## config.mk

```make
export PLATFORM = ihp-sg13g2
export DESIGN_NAME = jtkicker_objrom_slot_flat
export DESIGN_NICKNAME = d
export VERILOG_FILES = /design/src/rtl/jtkicker_objrom_slot_pkg.sv /design/src/rtl/jtkicker_objrom_slot_if.sv /design/src/rtl/jtkicker_objrom_slot.sv /design/src/flat_wrapper.sv
export SDC_FILE = /design/constraint.sdc
export NUM_CORES = 1
export LEC_CHECK = 0
export BUFFER_PORTS_ARGS = -buffer_cell sg13g2_buf_2
export CAP_MARGIN = 20
export CORE_UTILIZATION = 42
export DETAILED_ROUTE_END_ITERATION = 10
export PLACE_DENSITY_LB_ADDON = 0.1
export SLEW_MARGIN = 30
export SYNTH_ARGS = -nofsm -noshare
export SYNTH_HDL_FRONTEND = slang
export SYNTH_SLANG_ARGS = --single-unit
```

## constraint.sdc

```tcl
create_clock -name clk -period 1.4 [get_ports clk]
set_input_delay 0 -clock clk [delete_from_list [all_inputs] [get_ports clk]]
set_output_delay 0 -clock clk [all_outputs]
set_load 0.05 [all_outputs]
```

## src/rtl/jtkicker_objrom_slot_pkg.sv

```systemverilog
// Shared definitions for the object ROM slot: fetch FSM encoding and the
// default SDRAM base of the object region.
package jtkicker_objrom_slot_pkg;

    typedef enum logic [1:0] {
        ST_IDLE = 2'd0,
        ST_REQ  = 2'd1,
        ST_LO   = 2'd2,
        ST_HI   = 2'd3
    } objrom_state_t;

    localparam logic [21:0] OBJ_OFFSET = 22'h0;

endpackage

```

## src/rtl/jtkicker_objrom_slot_if.sv

```systemverilog
// Object-engine ROM fetch port plus the SDRAM arbiter burst port.
// The slave side is the ROM slot; the master side drives requests and SDRAM replies.
interface jtkicker_objrom_slot_if #(
    parameter int AW = 13
);
    logic          rom_cs;
    logic [AW-1:0] rom_addr;
    logic          rom_ok;
    logic [31:0]   rom_data;
    logic          sdram_req;
    logic [21:0]   sdram_addr;
    logic          sdram_ack;
    logic          sdram_dok;
    logic [15:0]   sdram_data;

    modport slave (
        input  rom_cs, rom_addr, sdram_ack, sdram_dok, sdram_data,
        output rom_ok, rom_data, sdram_req, sdram_addr
    );

    modport master (
        output rom_cs, rom_addr, sdram_ack, sdram_dok, sdram_data,
        input  rom_ok, rom_data, sdram_req, sdram_addr
    );
endinterface

```

## src/rtl/jtkicker_objrom_slot.sv

```systemverilog
// Serves 32-bit object pixel words from a 16-bit SDRAM port with two-word bursts,
// keeping the last fetched word in a one-entry cache.
module jtkicker_objrom_slot
    import jtkicker_objrom_slot_pkg::*;
#(
    parameter int          AW     = 13,
    parameter logic [21:0] OFFSET = OBJ_OFFSET
) (
    input  logic                    clk,
    input  logic                    rst_n,
    input  logic                    downloading,
    jtkicker_objrom_slot_if.slave   bus
);

    objrom_state_t state_r;
    logic          valid_r;
    logic [AW-1:0] tag_r;
    logic [AW-1:0] req_addr_r;
    logic [31:0]   rom_data_r;
    logic          sdram_req_r;
    logic [21:0]   sdram_addr_r;
    logic          hit_s;
    logic [21:0]   fetch_addr_s;

    // Cache hit and the even-aligned 16-bit SDRAM address of the requested word
    always_comb begin
        hit_s        = valid_r & (tag_r == bus.rom_addr);
        fetch_addr_s = OFFSET + {{(21-AW){1'b0}}, bus.rom_addr, 1'b0};
    end

    assign bus.rom_ok     = bus.rom_cs & hit_s & (state_r == ST_IDLE);
    assign bus.rom_data   = rom_data_r;
    assign bus.sdram_req  = sdram_req_r;
    assign bus.sdram_addr = sdram_addr_r;

    // Fetch FSM and cache registers; a started burst always runs to completion
    always_ff @(posedge clk or negedge rst_n) begin
        if (!rst_n) begin
            state_r      <= ST_IDLE;
            valid_r      <= 1'b0;
            tag_r        <= '0;
            req_addr_r   <= '0;
            rom_data_r   <= 32'h0;
            sdram_req_r  <= 1'b0;
            sdram_addr_r <= 22'h0;
        end else begin
            // A download rewrites the ROM, so the cached word is stale every cycle it lasts
            if (downloading) begin
                valid_r <= 1'b0;
            end else begin
                valid_r <= valid_r;
            end
            case (state_r)
                ST_IDLE: begin
                    if (bus.rom_cs && !hit_s && !downloading) begin
                        req_addr_r   <= bus.rom_addr;
                        sdram_addr_r <= fetch_addr_s;
                        sdram_req_r  <= 1'b1;
                        valid_r      <= 1'b0;
                        state_r      <= ST_REQ;
                    end else begin
                        state_r <= ST_IDLE;
                    end
                end
                ST_REQ: begin
                    if (bus.sdram_ack) begin
                        sdram_req_r <= 1'b0;
                        // The arbiter may deliver the first word in the accept cycle
                        if (bus.sdram_dok) begin
                            rom_data_r[15:0] <= bus.sdram_data;
                            state_r          <= ST_HI;
                        end else begin
                            state_r <= ST_LO;
                        end
                    end else begin
                        state_r <= ST_REQ;
                    end
                end
                ST_LO: begin
                    if (bus.sdram_dok) begin
                        rom_data_r[15:0] <= bus.sdram_data;
                        state_r          <= ST_HI;
                    end else begin
                        state_r <= ST_LO;
                    end
                end
                ST_HI: begin
                    if (bus.sdram_dok) begin
                        rom_data_r[31:16] <= bus.sdram_data;
                        tag_r             <= req_addr_r;
                        valid_r           <= !downloading;
                        state_r           <= ST_IDLE;
                    end else begin
                        state_r <= ST_HI;
                    end
                end
                default: begin
                    state_r     <= ST_IDLE;
                    sdram_req_r <= 1'b0;
                    valid_r     <= 1'b0;
                end
            endcase
        end
    end

endmodule

```

## src/flat_wrapper.sv

```systemverilog
// flat-port wrapper written by rule: the top's interface ports become plain ports
module jtkicker_objrom_slot_flat import jtkicker_objrom_slot_pkg::*;
#(
    parameter int          AW     = 13,
    parameter logic [21:0] OFFSET = OBJ_OFFSET
)
  (clk, rst_n, downloading, bus_rom_cs, bus_rom_addr, bus_sdram_ack, bus_sdram_dok, bus_sdram_data, bus_rom_ok, bus_rom_data, bus_sdram_req, bus_sdram_addr);
  jtkicker_objrom_slot_if #(.AW(AW)) bus_i ();
  input  logic clk;
  input  logic rst_n;
  input  logic downloading;
  input wire logic [$bits(bus_i.rom_cs)-1:0] bus_rom_cs;
  input wire logic [$bits(bus_i.rom_addr)-1:0] bus_rom_addr;
  input wire logic [$bits(bus_i.sdram_ack)-1:0] bus_sdram_ack;
  input wire logic [$bits(bus_i.sdram_dok)-1:0] bus_sdram_dok;
  input wire logic [$bits(bus_i.sdram_data)-1:0] bus_sdram_data;
  output wire logic [$bits(bus_i.rom_ok)-1:0] bus_rom_ok;
  output wire logic [$bits(bus_i.rom_data)-1:0] bus_rom_data;
  output wire logic [$bits(bus_i.sdram_req)-1:0] bus_sdram_req;
  output wire logic [$bits(bus_i.sdram_addr)-1:0] bus_sdram_addr;
  assign bus_i.rom_cs = bus_rom_cs;
  assign bus_i.rom_addr = bus_rom_addr;
  assign bus_i.sdram_ack = bus_sdram_ack;
  assign bus_i.sdram_dok = bus_sdram_dok;
  assign bus_i.sdram_data = bus_sdram_data;
  assign bus_rom_ok = bus_i.rom_ok;
  assign bus_rom_data = bus_i.rom_data;
  assign bus_sdram_req = bus_i.sdram_req;
  assign bus_sdram_addr = bus_i.sdram_addr;
  jtkicker_objrom_slot #(.AW(AW), .OFFSET(OFFSET)) u_core (.clk(clk), .rst_n(rst_n), .downloading(downloading), .bus(bus_i));
endmodule
```

# Word-level counts from Yosys, hierarchy flattened

Index checks and enable logic that the tools add are counted.

Equality and inequality tests: 6
Multiplexer cells: 15
Bitwise gates (word level): 3
Reduce and logical (&&, ||, !) cells: 11

Operator list:

| operator             | number |
|---|---|
| $mux W16             | 2 |
| $pmux W16 S2         | 1 |
| $eq A13 B13 Y1       | 1 |
| $pmux W2 S4          | 1 |
| $mux W1              | 7 |
| $reduce_and A2 Y1    | 3 |
| $eq A2 B2 Y1 const B | 2 |
| $mux W2              | 2 |
| $ne A2 B2 Y1 const B | 2 |
| $pmux W1 S2          | 2 |
| $reduce_bool A2 Y1   | 2 |
| $and A1 B1 Y1        | 3 |
| $reduce_and A3 Y1    | 1 |
| $eq A2 B1 Y1 const B | 1 |
| $logic_and A1 B1 Y1  | 2 |
| $logic_not A1 Y1     | 2 |
| $logic_not A2 Y1     | 1 |

Bits in registers: 62
Input bits: 35
Output and inout bits: 56
Word-level logic and storage cells: 42

# Longest topological paths before layout

Gate-level depths: netlist of the first run.

Word-level depth: 7
Depth in mapped cells: 7
Depth with buffers taken out: 5

# Worst setup path after synthesis of the first run

OpenSTA, ideal clock, no wires.

Path kind: reg-to-reg
Start: register u_core.tag_r[3]
End: register u_core.req_addr_r[10]
Data arrival time: 0.995 ns
Data required time: 1.275 ns
Path slack: 0.280 ns
Cell stages (with the launch flop): 8
Period minus slack after synthesis: 1.120 ns
Cell sequence: dfrbpq_1 -> xnor2_1 -> nand4_1 -> nor4_2 -> nand2b_1 -> buf_8 -> buf_16 -> mux2_2

Longest elaborated chain between the ends: 6

RTL lines:

| what                             | RTL line                   | source |
|---|---|---|
| start, declared                  | jtkicker_objrom_slot.sv:17 | `logic [AW-1:0] tag_r;` |
| start signal, assigned           | jtkicker_objrom_slot.sv:90 | `tag_r <= req_addr_r;` |
| $eq A13 B13 Y1                   | jtkicker_objrom_slot.sv:27 | `hit_s = valid_r & (tag_r == bus.rom_addr);` |
| $and A1 B1 Y1                    | jtkicker_objrom_slot.sv:27 |  |
| $logic_not A1 Y1                 | jtkicker_objrom_slot.sv:55 | `if (bus.rom_cs && !hit_s && !downloading) begin` |
| $logic_and A1 B1 Y1 (2 in a row) | jtkicker_objrom_slot.sv:55 |  |
| $reduce_and A2 Y1 (no line)      | -                          |  |
| end signal, assigned             | jtkicker_objrom_slot.sv:56 | `req_addr_r <= bus.rom_addr;` |
| end, declared                    | jtkicker_objrom_slot.sv:18 | `logic [AW-1:0] req_addr_r;` |

No other way between the ends.
A chain may end at the register's enable or synchronous reset.

# Worst setup path after layout of the first run

Start: register u_core.tag_r[3]
End: output bus_rom_ok

Longest elaborated chain between the ends: 4

RTL lines:

| what                       | RTL line                   | source |
|---|---|---|
| $eq A13 B13 Y1             | jtkicker_objrom_slot.sv:27 |  |
| $and A1 B1 Y1              | jtkicker_objrom_slot.sv:27 |  |
| $and A1 B1 Y1 (2 in a row) | jtkicker_objrom_slot.sv:31 | `assign bus.rom_ok = bus.rom_cs & hit_s & (state_r == ST_IDLE);` |
| end, declared              | flat_wrapper.sv:17         | `output wire logic [$bits(bus_i.rom_ok)-1:0] bus_rom_ok;` |

No other way between the ends.

==> results of run 1 <==
-- sequential cells by signal, indices dropped and copies added (netlist names) --
register,cells
u_core.bus.rom_data,32
u_core.req_addr_r,13
u_core.tag_r,13
u_core.bus.sdram_req,1
u_core.valid_r,1
u_core.state_r,2
-- per-stage QoR --
stage	instances	worst slack, ps
6_report	324	166
3_3_place_gp	272	174
2_1_floorplan	184	280
5_1_grt	324	28.0
3_5_place_dp	272	159
4_1_cts	324	124
-- cell type report --
cell class,instances,area [um^2],share of cell area
tie cells,9,65.3,0.0100
clock buffers,17,392,0.0601
inverters,3,16.3,0.00250
flip-flops and latches,62,3040,0.466
multi-input cells,94,1500,0.230
repair buffers,137,1500,0.230
clock inverters,2,10.9,0.00167
-- worst max path at each step --
stage / from / slack, ps / endpoint
2_1_floorplan: u_core.tag_r[3] / 280 / u_core.req_addr_r[10]
6_report: u_core.tag_r[3] / 170 / bus_rom_ok
4_1_cts: u_core.tag_r[0] / 120 / bus_rom_ok
3_5_place_dp: u_core.tag_r[3] / 160 / u_core.req_addr_r[6]
5_1_grt: u_core.tag_r[0] / 30 / bus_rom_ok
3_3_place_gp: u_core.tag_r[7] / 170 / u_core.req_addr_r[1]
-- cell families after synthesis --
logic type             count (synthesis)  synth area share
flip-flops                            62             0.642
multiplexers                          58             0.228
buffers and inverters                 19            0.0399
AND/OR/NAND/NOR                       17            0.0360
XOR/XNOR                              13            0.0399
AO/OA/AOI/OAI                          6            0.0134
other                                  1           0.00153
-- cell usage after synthesis --
master,instances
buf_8,1
xnor2_1,13
nand2_1,3
tielo,1
nand3b_1,1
a21oi_2,1
a21oi_1,2
nor2b_1,1
buf_2,1
mux2_2,14
inv_1,3
and2_1,3
o21ai_1,2
buf_1,13
nand3_1,1
nor3_1,1
nand2b_1,3
nand4_1,3
nor4_2,1
dfrbpq_1,62
a21o_1,1
buf_16,1
mux2_1,44
-- routing by layer --
layer | vias up | track usage
Metal1 | 945 | -
Metal2 | 724 | 0.146
Metal3 | 0 | 0.108
Metal4 | 0 | 0
Metal5 | - | 0
-- cell usage in the layout, fill, tap and decap left out, types with 2 or more instances in the layout --
cell / instances
buf_2: 84
dfrbpq_1: 62
mux2_1: 44
dlygate4sd3_1: 33
buf_8: 19
buf_1: 16
mux2_2: 14
xnor2_1: 13
tielo: 9
inv_1: 5
nand2b_1: 3
nand4_1: 3
nand2_1: 3
and2_1: 3
a21oi_1: 2
o21ai_1: 2
buf_4: 2
-- worst reg2reg max path, delay by kind of cell (launching register included) --
kind | cells | stage delay (ps)
AND/OR/NAND/NOR | 3 | 470
buffers and inverters | 1 | 150
multiplexers | 1 | 200
flip-flops | 1 | 190
XOR/XNOR | 1 | 100
-- where the power goes --
group          internal (mW)  switching, mW
logic                   1.20           1.61
registers               3.61          0.339
clock network          0.862          0.471
total                   5.67           2.42
-- what timing repair did --
item,in CTS,in global routing
hold endpoints to repair,53,0
setup buffers,0,0
hold buffers,33,0
==> run_results.csv, run 1 <==
group,metric,value,unit
drt,wl_metal3,4180,um
final_layout,n_antenna_cell,0,
yosys,ys_top_cells_by_area,"dfrbpq_1 (64%), mux2_1 (17%), mux2_2 (5.9%), xnor2_1 (4.0%), buf_1 (2.0%)",
clock_network,htreeDepth,4,
clock_network,cts_buffer_depth,2,
timing,slew_headroom,0.830,
drt,top_layer_used,"Metal3",
worst_setup_path,cp-start-kind,"flop",
floorplan,io-pin-count,91,
floorplan,die_w,141,um
drt,wl_metal4,0,um
drt,drt_iter0_drc,42,
yosys,netlist_instances,176,
power,ir_worst_vdd,8.08,mV
yosys,synth_top_area_frac,0.642,
worst_setup_path,worstPathMaxFanout,2,
timing,fin_setup_tns,0,ps
timing,maxSlewViolCount,0,
drt,avgViaCountPerCell,5.15,
timing,min_period,1230,ps
drt,wl_metal2,4330,um
worst_setup_path,critPathTopFamily,"simple AND/OR/NAND/NOR gates",
yosys,ys_warn_count,1,
timing,hold_slack,171,ps
floorplan,die_area,19900,um^2
clock_network,numCtsBuffers,17,
yosys,ys_seq_area_frac,0.642,
worst_setup_path,worstRegToRegCells,6,
final_layout,post-route-util,0.605,
global_route,antenna_found_initial,0,
drt,drtPass1Iterations,4,
worst_setup_path,critPathKind,"flop to output pin",
worst_setup_path,crit_cells,5,
timing,max_freq,810,MHz
worst_setup_path,path_buf_inv,1,
worst_setup_path,r2r_start,"u_core.tag_r[3]",
global_route,grt_overflow,0,
hold_path,hold_path.startpoint,"bus_rom_cs",
worst_setup_path,rr_endpoint,"u_core.req_addr_r[2]",
clock_network,cts_tree,"built",
yosys,ys_types,23,
clock_network,clk_pin_slew_worst_paths,30,ps
floorplan,die_y,141,um
worst_setup_path,arrival,1230,ps
final_layout,num-nets-final,359,
floorplan,core_area,10800,um^2
power,fin_total_pwr,8.09,mW
final_layout,area_growth,37.8,%
clock_network,clkLatencyLatePin,330,ps
timing,setup_viol,0,
final_layout,drive_gt1_frac,0.373,
global_route,grt_pass1_wl,13300,um
worst_setup_path,rrSetupSlack,170,ps
timing,drv_fanout,1,
worst_setup_path,worstPathCellList,"xnor2_1, nand4_1, nor4_2, and2_1, buf_2",
floorplan,start_util,0.439,
global_route,grt_max_degree,17,
clock_network,cts_resized,0,
place,dpl.hpwl,6550,um
power,powerDensity,1240,nW/um^2
timing,fin_crit_sh,0.882,
worst_setup_path,critPathCaptureType,"output pin",
place,place_area,5580,um^2
yosys,synth_area,4730,um^2
yosys,ys_ff_latch,62,
drt,drt_wl_total,8510,um
place,port_buffers,81,
place,place_congestion,0.558,
hold_path,hold_path.class,"input port to flop",
final_layout,stdcell_area,6520,um^2
global_route,grt_pass1_vias,1998,
yosys,post-synth-top-area-cell,"dfrbpq_1",
floorplan,num_rows,27,
timing,rsz0062_at_grt,"no",
clock_network,clockRootBuffer,"buf_4",
drt,num_vias,1669,
drt,ant_nets,0,
drt,drc,0,
worst_setup_path,cpPeakStageDelay,190,ps
worst_setup_path,worstPathRequired,1400,ps
status,violations,"max-fanout violations",
yosys,avgSynthCellArea,26.9,um^2
timing,skew,3.32,ps
status,status,"finished with violations",
hold_path,hold_depth,7,
floorplan,taps,0,
clock_network,cts.sink_count,62,
timing,worstMarginPinSlew,427,ps
global_route,grt_usage,0.0625,
final_layout,fillerInstances,519,
flow_run,drv_cap,0,
worst_setup_path,cp_slowest_cell,"dfrbpq_1",
hold_path,hold_path_end,"u_core.bus.sdram_req",
timing,hold_viol,0,
drt,wl_per_cell,26.3,um
power,p_leak,326,nW
No activity file was read; power rests on OpenSTA's default activity.
==> run 2: changes to the inputs <==
--- a/config.mk
+++ b/config.mk
@@ -5,6 +5,7 @@
 export SDC_FILE = /design/constraint.sdc
 export NUM_CORES = 1
 export LEC_CHECK = 0
+export ABC_CLOCK_PERIOD_IN_PS = 1150
 export BUFFER_PORTS_ARGS = -buffer_cell sg13g2_buf_2
 export CAP_MARGIN = 20
 export CORE_UTILIZATION = 42
==> constraint.sdc (replaced) <==
create_clock -name clk -period 1.15 [get_ports clk]
set_input_delay 0 -clock clk [delete_from_list [all_inputs] [get_ports clk]]
set_output_delay 0 -clock clk [all_outputs]
set_load 0.05 [all_outputs]
==> run 2 against run 1 <==
Effect of this change:
- power rose by 23%
- clock skew fell by 1.4 ps
- worst setup slack got worse by 260 ps
- non-clock buffer count rose by 15
- global-route usage rose by 0.30 points
- the run ends with max-fanout violations, negative setup slack unresolved
- flip-flop and latch count did not move
- cell area rose by 3.0%
- sequential share of layout area fell by 1.2 points
- critical path type unchanged
- highest routed layer is now Metal4
==> run_results.csv, run 2 (synthesized netlist as in run 1, its figures left out) <==
group,metric,value,unit
floorplan,io-pin-count,91,
timing,worstMarginPinSlew,217,ps
drt,avgViaCountPerCell,5.09,
clock_network,numCtsBuffers,17,
final_layout,finalNonFillerCells,339,
drt,wl_metal4,24,um
drt,wl_per_cell,26.4,um
place,port_buffers,81,
timing,post-route-worst-setup-slack,-93.9,ps
power,p_leak,313,nW
worst_setup_path,worstPathCellList,"xnor2_1, nand4_1, nor4_2, buf_1, and2_2, buf_8",
hold_path,hold_path.startpoint,"bus_rom_cs",
power,fin_total_pwr,9.98,mW
timing,skew,1.95,ps
power,ir_worst_vdd,17.2,mV
hold_path,hold_path.class,"input port to flop",
floorplan,taps,0,
final_layout,area_growth,41.9,%
timing,setup_viol,14,
place,place_congestion,0.556,
timing,hold_slack,161,ps
worst_setup_path,worstPathMaxFanout,2,
final_layout,register_area,3040,um^2
worst_setup_path,worstPathRequired,1150,ps
clock_network,cts_tree,"built",
power,clockPowerShare,0.164,
final_layout,fillerInstances,525,
power,seq_power_share,0.481,
power,p_sw,3.00,mW
worst_setup_path,critPathKind,"flop to output pin",
place,dpl.hpwl,6640,um
worst_setup_path,cp_slowest_cell,"nand4_1",
timing,rsz0062_at_grt,"yes",
drt,drt_wl_total,8940,um
floorplan,die_y,141,um
power,p_comb_frac,0.355,
drt,drt_iter0_drc,87,
final_layout,n_antenna_cell,0,
drt,num_vias,1725,
timing,hold_viol,0,
timing,max_freq,804,MHz
clock_network,clk_pin_slew_worst_paths,30,ps
floorplan,start_util,0.439,
worst_setup_path,cp-start-kind,"flop",
floorplan,num_rows,27,
timing,min_period,1240,ps
drt,wl_metal3,4240,um
global_route,grt_pass1_vias,2048,
clock_network,htreeDepth,4,
drt,drtPass1Iterations,4,
worst_setup_path,arrival,1240,ps
worst_setup_path,cp-startpoint,"u_core.tag_r[7]",
place,dp_cells,279,
final_layout,layout_common_cells,"buf_2 (86), dfrbpq_1 (58), mux2_1 (44)",
status,status,"finished with violations",
clock_network,clockRootBuffer,"buf_4",
clock_network,clkLatencyLatePin,330,ps
drt,wl_metal2,4680,um
drt,ant_nets,0,
worst_setup_path,critPathTopFamily,"simple AND/OR/NAND/NOR gates",
global_route,grt_usage,0.0654,
global_route,grt_pass1_wl,14000,um
worst_setup_path,r2r_start,"u_core.tag_r[7]",
clock_network,cts.sink_count,62,
floorplan,core_area,10800,um^2
global_route,grt_max_degree,17,
global_route,grt_overflow,0,
worst_setup_path,rrSetupSlack,-80,ps
final_layout,drive_gt1_frac,0.398,
status,violations,"max-fanout violations, negative setup slack",
place,preCtsSetupSlack,-90.5,ps
worst_setup_path,critPathCaptureType,"output pin",
timing,maxSlewViolCount,0,
floorplan,die_w,141,um
final_layout,largest_register_ffs,32,
power,powerDensity,1490,nW/um^2
timing,fin_crit_sh,1.08,
power,swShare,0.300,
floorplan,die_area,19900,um^2
flow_run,drv_cap,0,
final_layout,multiInputGateArea,1510,um^2
timing,slew_headroom,0.914,
final_layout,post-route-util,0.623,
final_layout,layout_commonest_cell,"buf_2",
worst_setup_path,path_buf_inv,2,
power,internal_power,6.98,mW
clock_network,cts_buffer_depth,2,
global_route,antenna_found_initial,0,
final_layout,num-nets-final,374,
worst_setup_path,cpPeakStageDelay,200,ps
timing,drv_fanout,1,
drt,drc,0,
==> run 2: metal layers <==
metal	vias to the layer above	part of all wire	GRT usage
Metal4	0	0.0027	0
Metal3	4	0.47	0.110
Metal1	966	-	-
Metal2	755	0.52	0.157
Metal5	-	0	0
==> run 2: final cells by class <==
type                            instances  share of cell area
Sequential cell                        62               0.453
Timing Repair Buffer                  152               0.250
Multi-Input combinational cell         94               0.225
Clock buffer                           17              0.0583
Tie cell                                9             0.00972
Inverter                                3             0.00243
Clock inverter                          2             0.00162
==> run 2: power by group through the flow <==
stage / Clock (mW) / Sequential, mW / Combinational [mW]
floorplan: 0 / 6.05 / 1.16
global placement: 0 / 4.82 / 3.42
detailed placement: 0 / 4.83 / 3.43
CTS: 1.67 / 4.81 / 3.53
global route: 1.77 / 4.91 / 3.75
finish: 1.64 / 4.80 / 3.54
==> run 2: final timing paths <==
kind,cells after the start,endpoint
max in group asynchronous,4,u_core.bus.rom_data[15]
max reg2reg,7,u_core.req_addr_r[10]
min,8,u_core.bus.sdram_req
min reg2reg,2,u_core.bus.sdram_req
min in group asynchronous,2,u_core.tag_r[6]
max,6,bus_rom_ok
==> run 2: worst reg2reg max path: cells and delay by family, from the launching register on <==
family / cells / stage delay (ps)
xor+xnor: 1 / 90
buf+inv: 2 / 200
flops: 1 / 190
mux: 1 / 180
simple gates: 3 / 450
==> run 2: per-stage QoR <==
step	area, um^2	setup TNS, ps
6_report	6720	-967
5_1_grt	6720	-2950
4_1_cts	6650	-1170
3_5_place_dp	5650	-1140
3_3_place_gp	5650	-695
2_1_floorplan	4790	0
==> run 2: what timing repair did <==
action / 4_1_cts / 5_1_grt
setup buffers: 4 / 4
resized for setup: 6 / 6
pin swaps: 8 / 3
endpoints found under the setup margin: 17 / 18
endpoints found under the hold margin: 51 / 0
hold buffers: 33 / 0
==> run 3: changes to the inputs <==
==> constraint.sdc (replaced) <==
create_clock -name clk -period 1.15 [get_ports clk]
set_input_delay 0.115 -clock clk [delete_from_list [all_inputs] [get_ports clk]]
set_output_delay 0.115 -clock clk [all_outputs]
set_load 0.05 [all_outputs]
==> run 3 against run 2 <==
Effect of this change:
- the flow still finishes with violations (max-fanout violations, negative setup slack)
- utilization is 1.6 points lower
- clock-buffer cell count stayed put
- non-clock buffer count is 10 lower
- flip-flop and latch count stayed put
- global-route usage is 0.10 points lower
- fmax is 8.4% lower
==> run_results.csv, run 3 (synthesized netlist as in run 1, its figures left out) <==
group,metric,value,unit
worst_setup_path,critPathCaptureType,"output pin",
power,ir_worst_vdd,19.8,mV
global_route,grt_pass1_wl,13700,um
place,dp_cells,284,
final_layout,finalNonFillerCells,329,
final_layout,layout_commonest_cell,"buf_2",
clock_network,cts_buffer_depth,2,
power,p_leak,321,nW
final_layout,num-nets-final,364,
floorplan,taps,0,
final_layout,drive_gt1_frac,0.395,
global_route,grt_max_degree,17,
timing,min_period,1360,ps
timing,setup_viol,14,
final_layout,register_area,3040,um^2
drt,drt_wl_total,8690,um
final_layout,largest_register_ffs,32,
place,place_congestion,0.578,
drt,drtPass1Iterations,4,
floorplan,start_util,0.439,
power,powerDensity,1510,nW/um^2
global_route,grt_usage,0.0644,
clock_network,numCtsBuffers,17,
timing,max_freq,737,MHz
drt,wl_per_cell,26.4,um
timing,maxSlewViolCount,0,
timing,rsz0062_at_grt,"yes",
worst_setup_path,critPathKind,"flop to output pin",
final_layout,fillerInstances,532,
worst_setup_path,worstPathRequired,1030,ps
clock_network,cts_tree,"built",
floorplan,num_rows,27,
timing,worstMarginPinSlew,229,ps
final_layout,n_antenna_cell,0,
drt,ant_nets,0,
hold_path,hold_path.class,"input port to flop",
place,dpl.hpwl,6770,um
clock_network,clockRootBuffer,"buf_4",
timing,skew,3.05,ps
timing,drv_fanout,1,
timing,hold_slack,20.8,ps
hold_path,hold_depth,2,
worst_setup_path,cp-start-kind,"flop",
hold_path,hold_path.startpoint,"bus_rom_addr[11]",
clock_network,htreeDepth,4,
drt,drc,0,
worst_setup_path,arrival,1240,ps
floorplan,die_y,141,um
floorplan,core_area,10800,um^2
worst_setup_path,worstRegToRegCells,7,
timing,fin_setup_tns,-926,ps
drt,num_vias,1728,
status,status,"finished with violations",
clock_network,cts.sink_count,62,
timing,fin_crit_sh,1.18,
drt,drt_iter0_drc,85,
worst_setup_path,rr_endpoint,"u_core.req_addr_r[4]",
final_layout,area_growth,38.3,%
flow_run,drv_cap,0,
timing,hold_viol,0,
global_route,grt_overflow,0,
final_layout,layout_common_cells,"buf_2 (84), dfrbpq_1 (59), mux2_1 (44)",
place,port_buffers,81,
worst_setup_path,worstPathMaxFanout,2,
timing,post-route-worst-setup-slack,-208,ps
drt,avgViaCountPerCell,5.25,
worst_setup_path,rrSetupSlack,-60,ps
worst_setup_path,r2r_start,"u_core.tag_r[4]",
floorplan,io-pin-count,91,
hold_path,hold_path_end,"u_core.req_addr_r[11]",
global_route,grt_pass1_vias,2027,
global_route,antenna_found_initial,0,
floorplan,die_w,141,um
floorplan,die_area,19900,um^2
status,violations,"max-fanout violations, negative setup slack",
timing,slew_headroom,0.909,
clock_network,clk_pin_slew_worst_paths,30,ps
clock_network,clkLatencyLatePin,330,ps
final_layout,multiInputGateArea,1510,um^2
==> run 3: layout make-up <==
cell class                      instances  share of cell area
Multi-Input combinational cell         94               0.231
Sequential cell                        62               0.465
Timing Repair Buffer                  142               0.230
Clock inverter                          2             0.00166
Inverter                                3             0.00250
Tie cell                                9             0.00998
Clock buffer                           17              0.0599
==> run 3: how the worst max path moves through the flow <==
| stage | to | startpoint |
|---|---|---|
| 6_report | bus_rom_ok | u_core.tag_r[4] |
| 5_1_grt | bus_rom_ok | u_core.tag_r[0] |
| 4_1_cts | bus_rom_ok | u_core.tag_r[7] |
| 3_5_place_dp | u_core.req_addr_r[10] | u_core.tag_r[7] |
| 3_3_place_gp | u_core.req_addr_r[7] | u_core.tag_r[7] |
| 2_1_floorplan | u_core.req_addr_r[10] | u_core.tag_r[3] |
==> run 3: what timing repair did <==
item	in CTS	in global routing
cloned	0	0
hold buffers	19	5
endpoints found under the hold margin	35	5
pin swaps	5	0
setup endpoints to repair	15	17
resized for setup	7	3
setup buffers	5	1
==> run 3: per-layer routing <==
metal,vias to the layer above,GRT usage,wire length [um]
Metal1,957,-,-
Metal2,765,0.148,4320
Metal3,6,0.113,4350
Metal4,0,0,28
Metal5,-,0,0
==> run 3: worst max-delay path: stages, from the launching register on <==
cell and delay (ps):
dfrbpq_1 190, xnor2_1 90, nand4_1 180, nor4_2 160, buf_1 100, and2_2 100
buf_8 90
==> run 3: through the flow <==
stage / utilization / total power [mW] / setup WS (ps) / instance area, um^2
3_5_place_dp: 0.528 / 8.26 / -91.2 / 5690
3_3_place_gp: 0.528 / 8.24 / -68.7 / 5690
4_1_cts: 0.599 / 9.96 / -245 / 6460
2_1_floorplan: - / 7.21 / 30.0 / 4790
6_report: 0.607 / 9.88 / -208 / 6540
5_1_grt: 0.607 / 10.3 / -311 / 6540
==> run 3: power breakdown <==
group	internal, mW	total [mW]	switching (mW)
Sequential	4.40	4.80	0.400
Clock	1.05	1.63	0.575
Combinational	1.47	3.45	1.99
Total	6.92	9.88	2.96
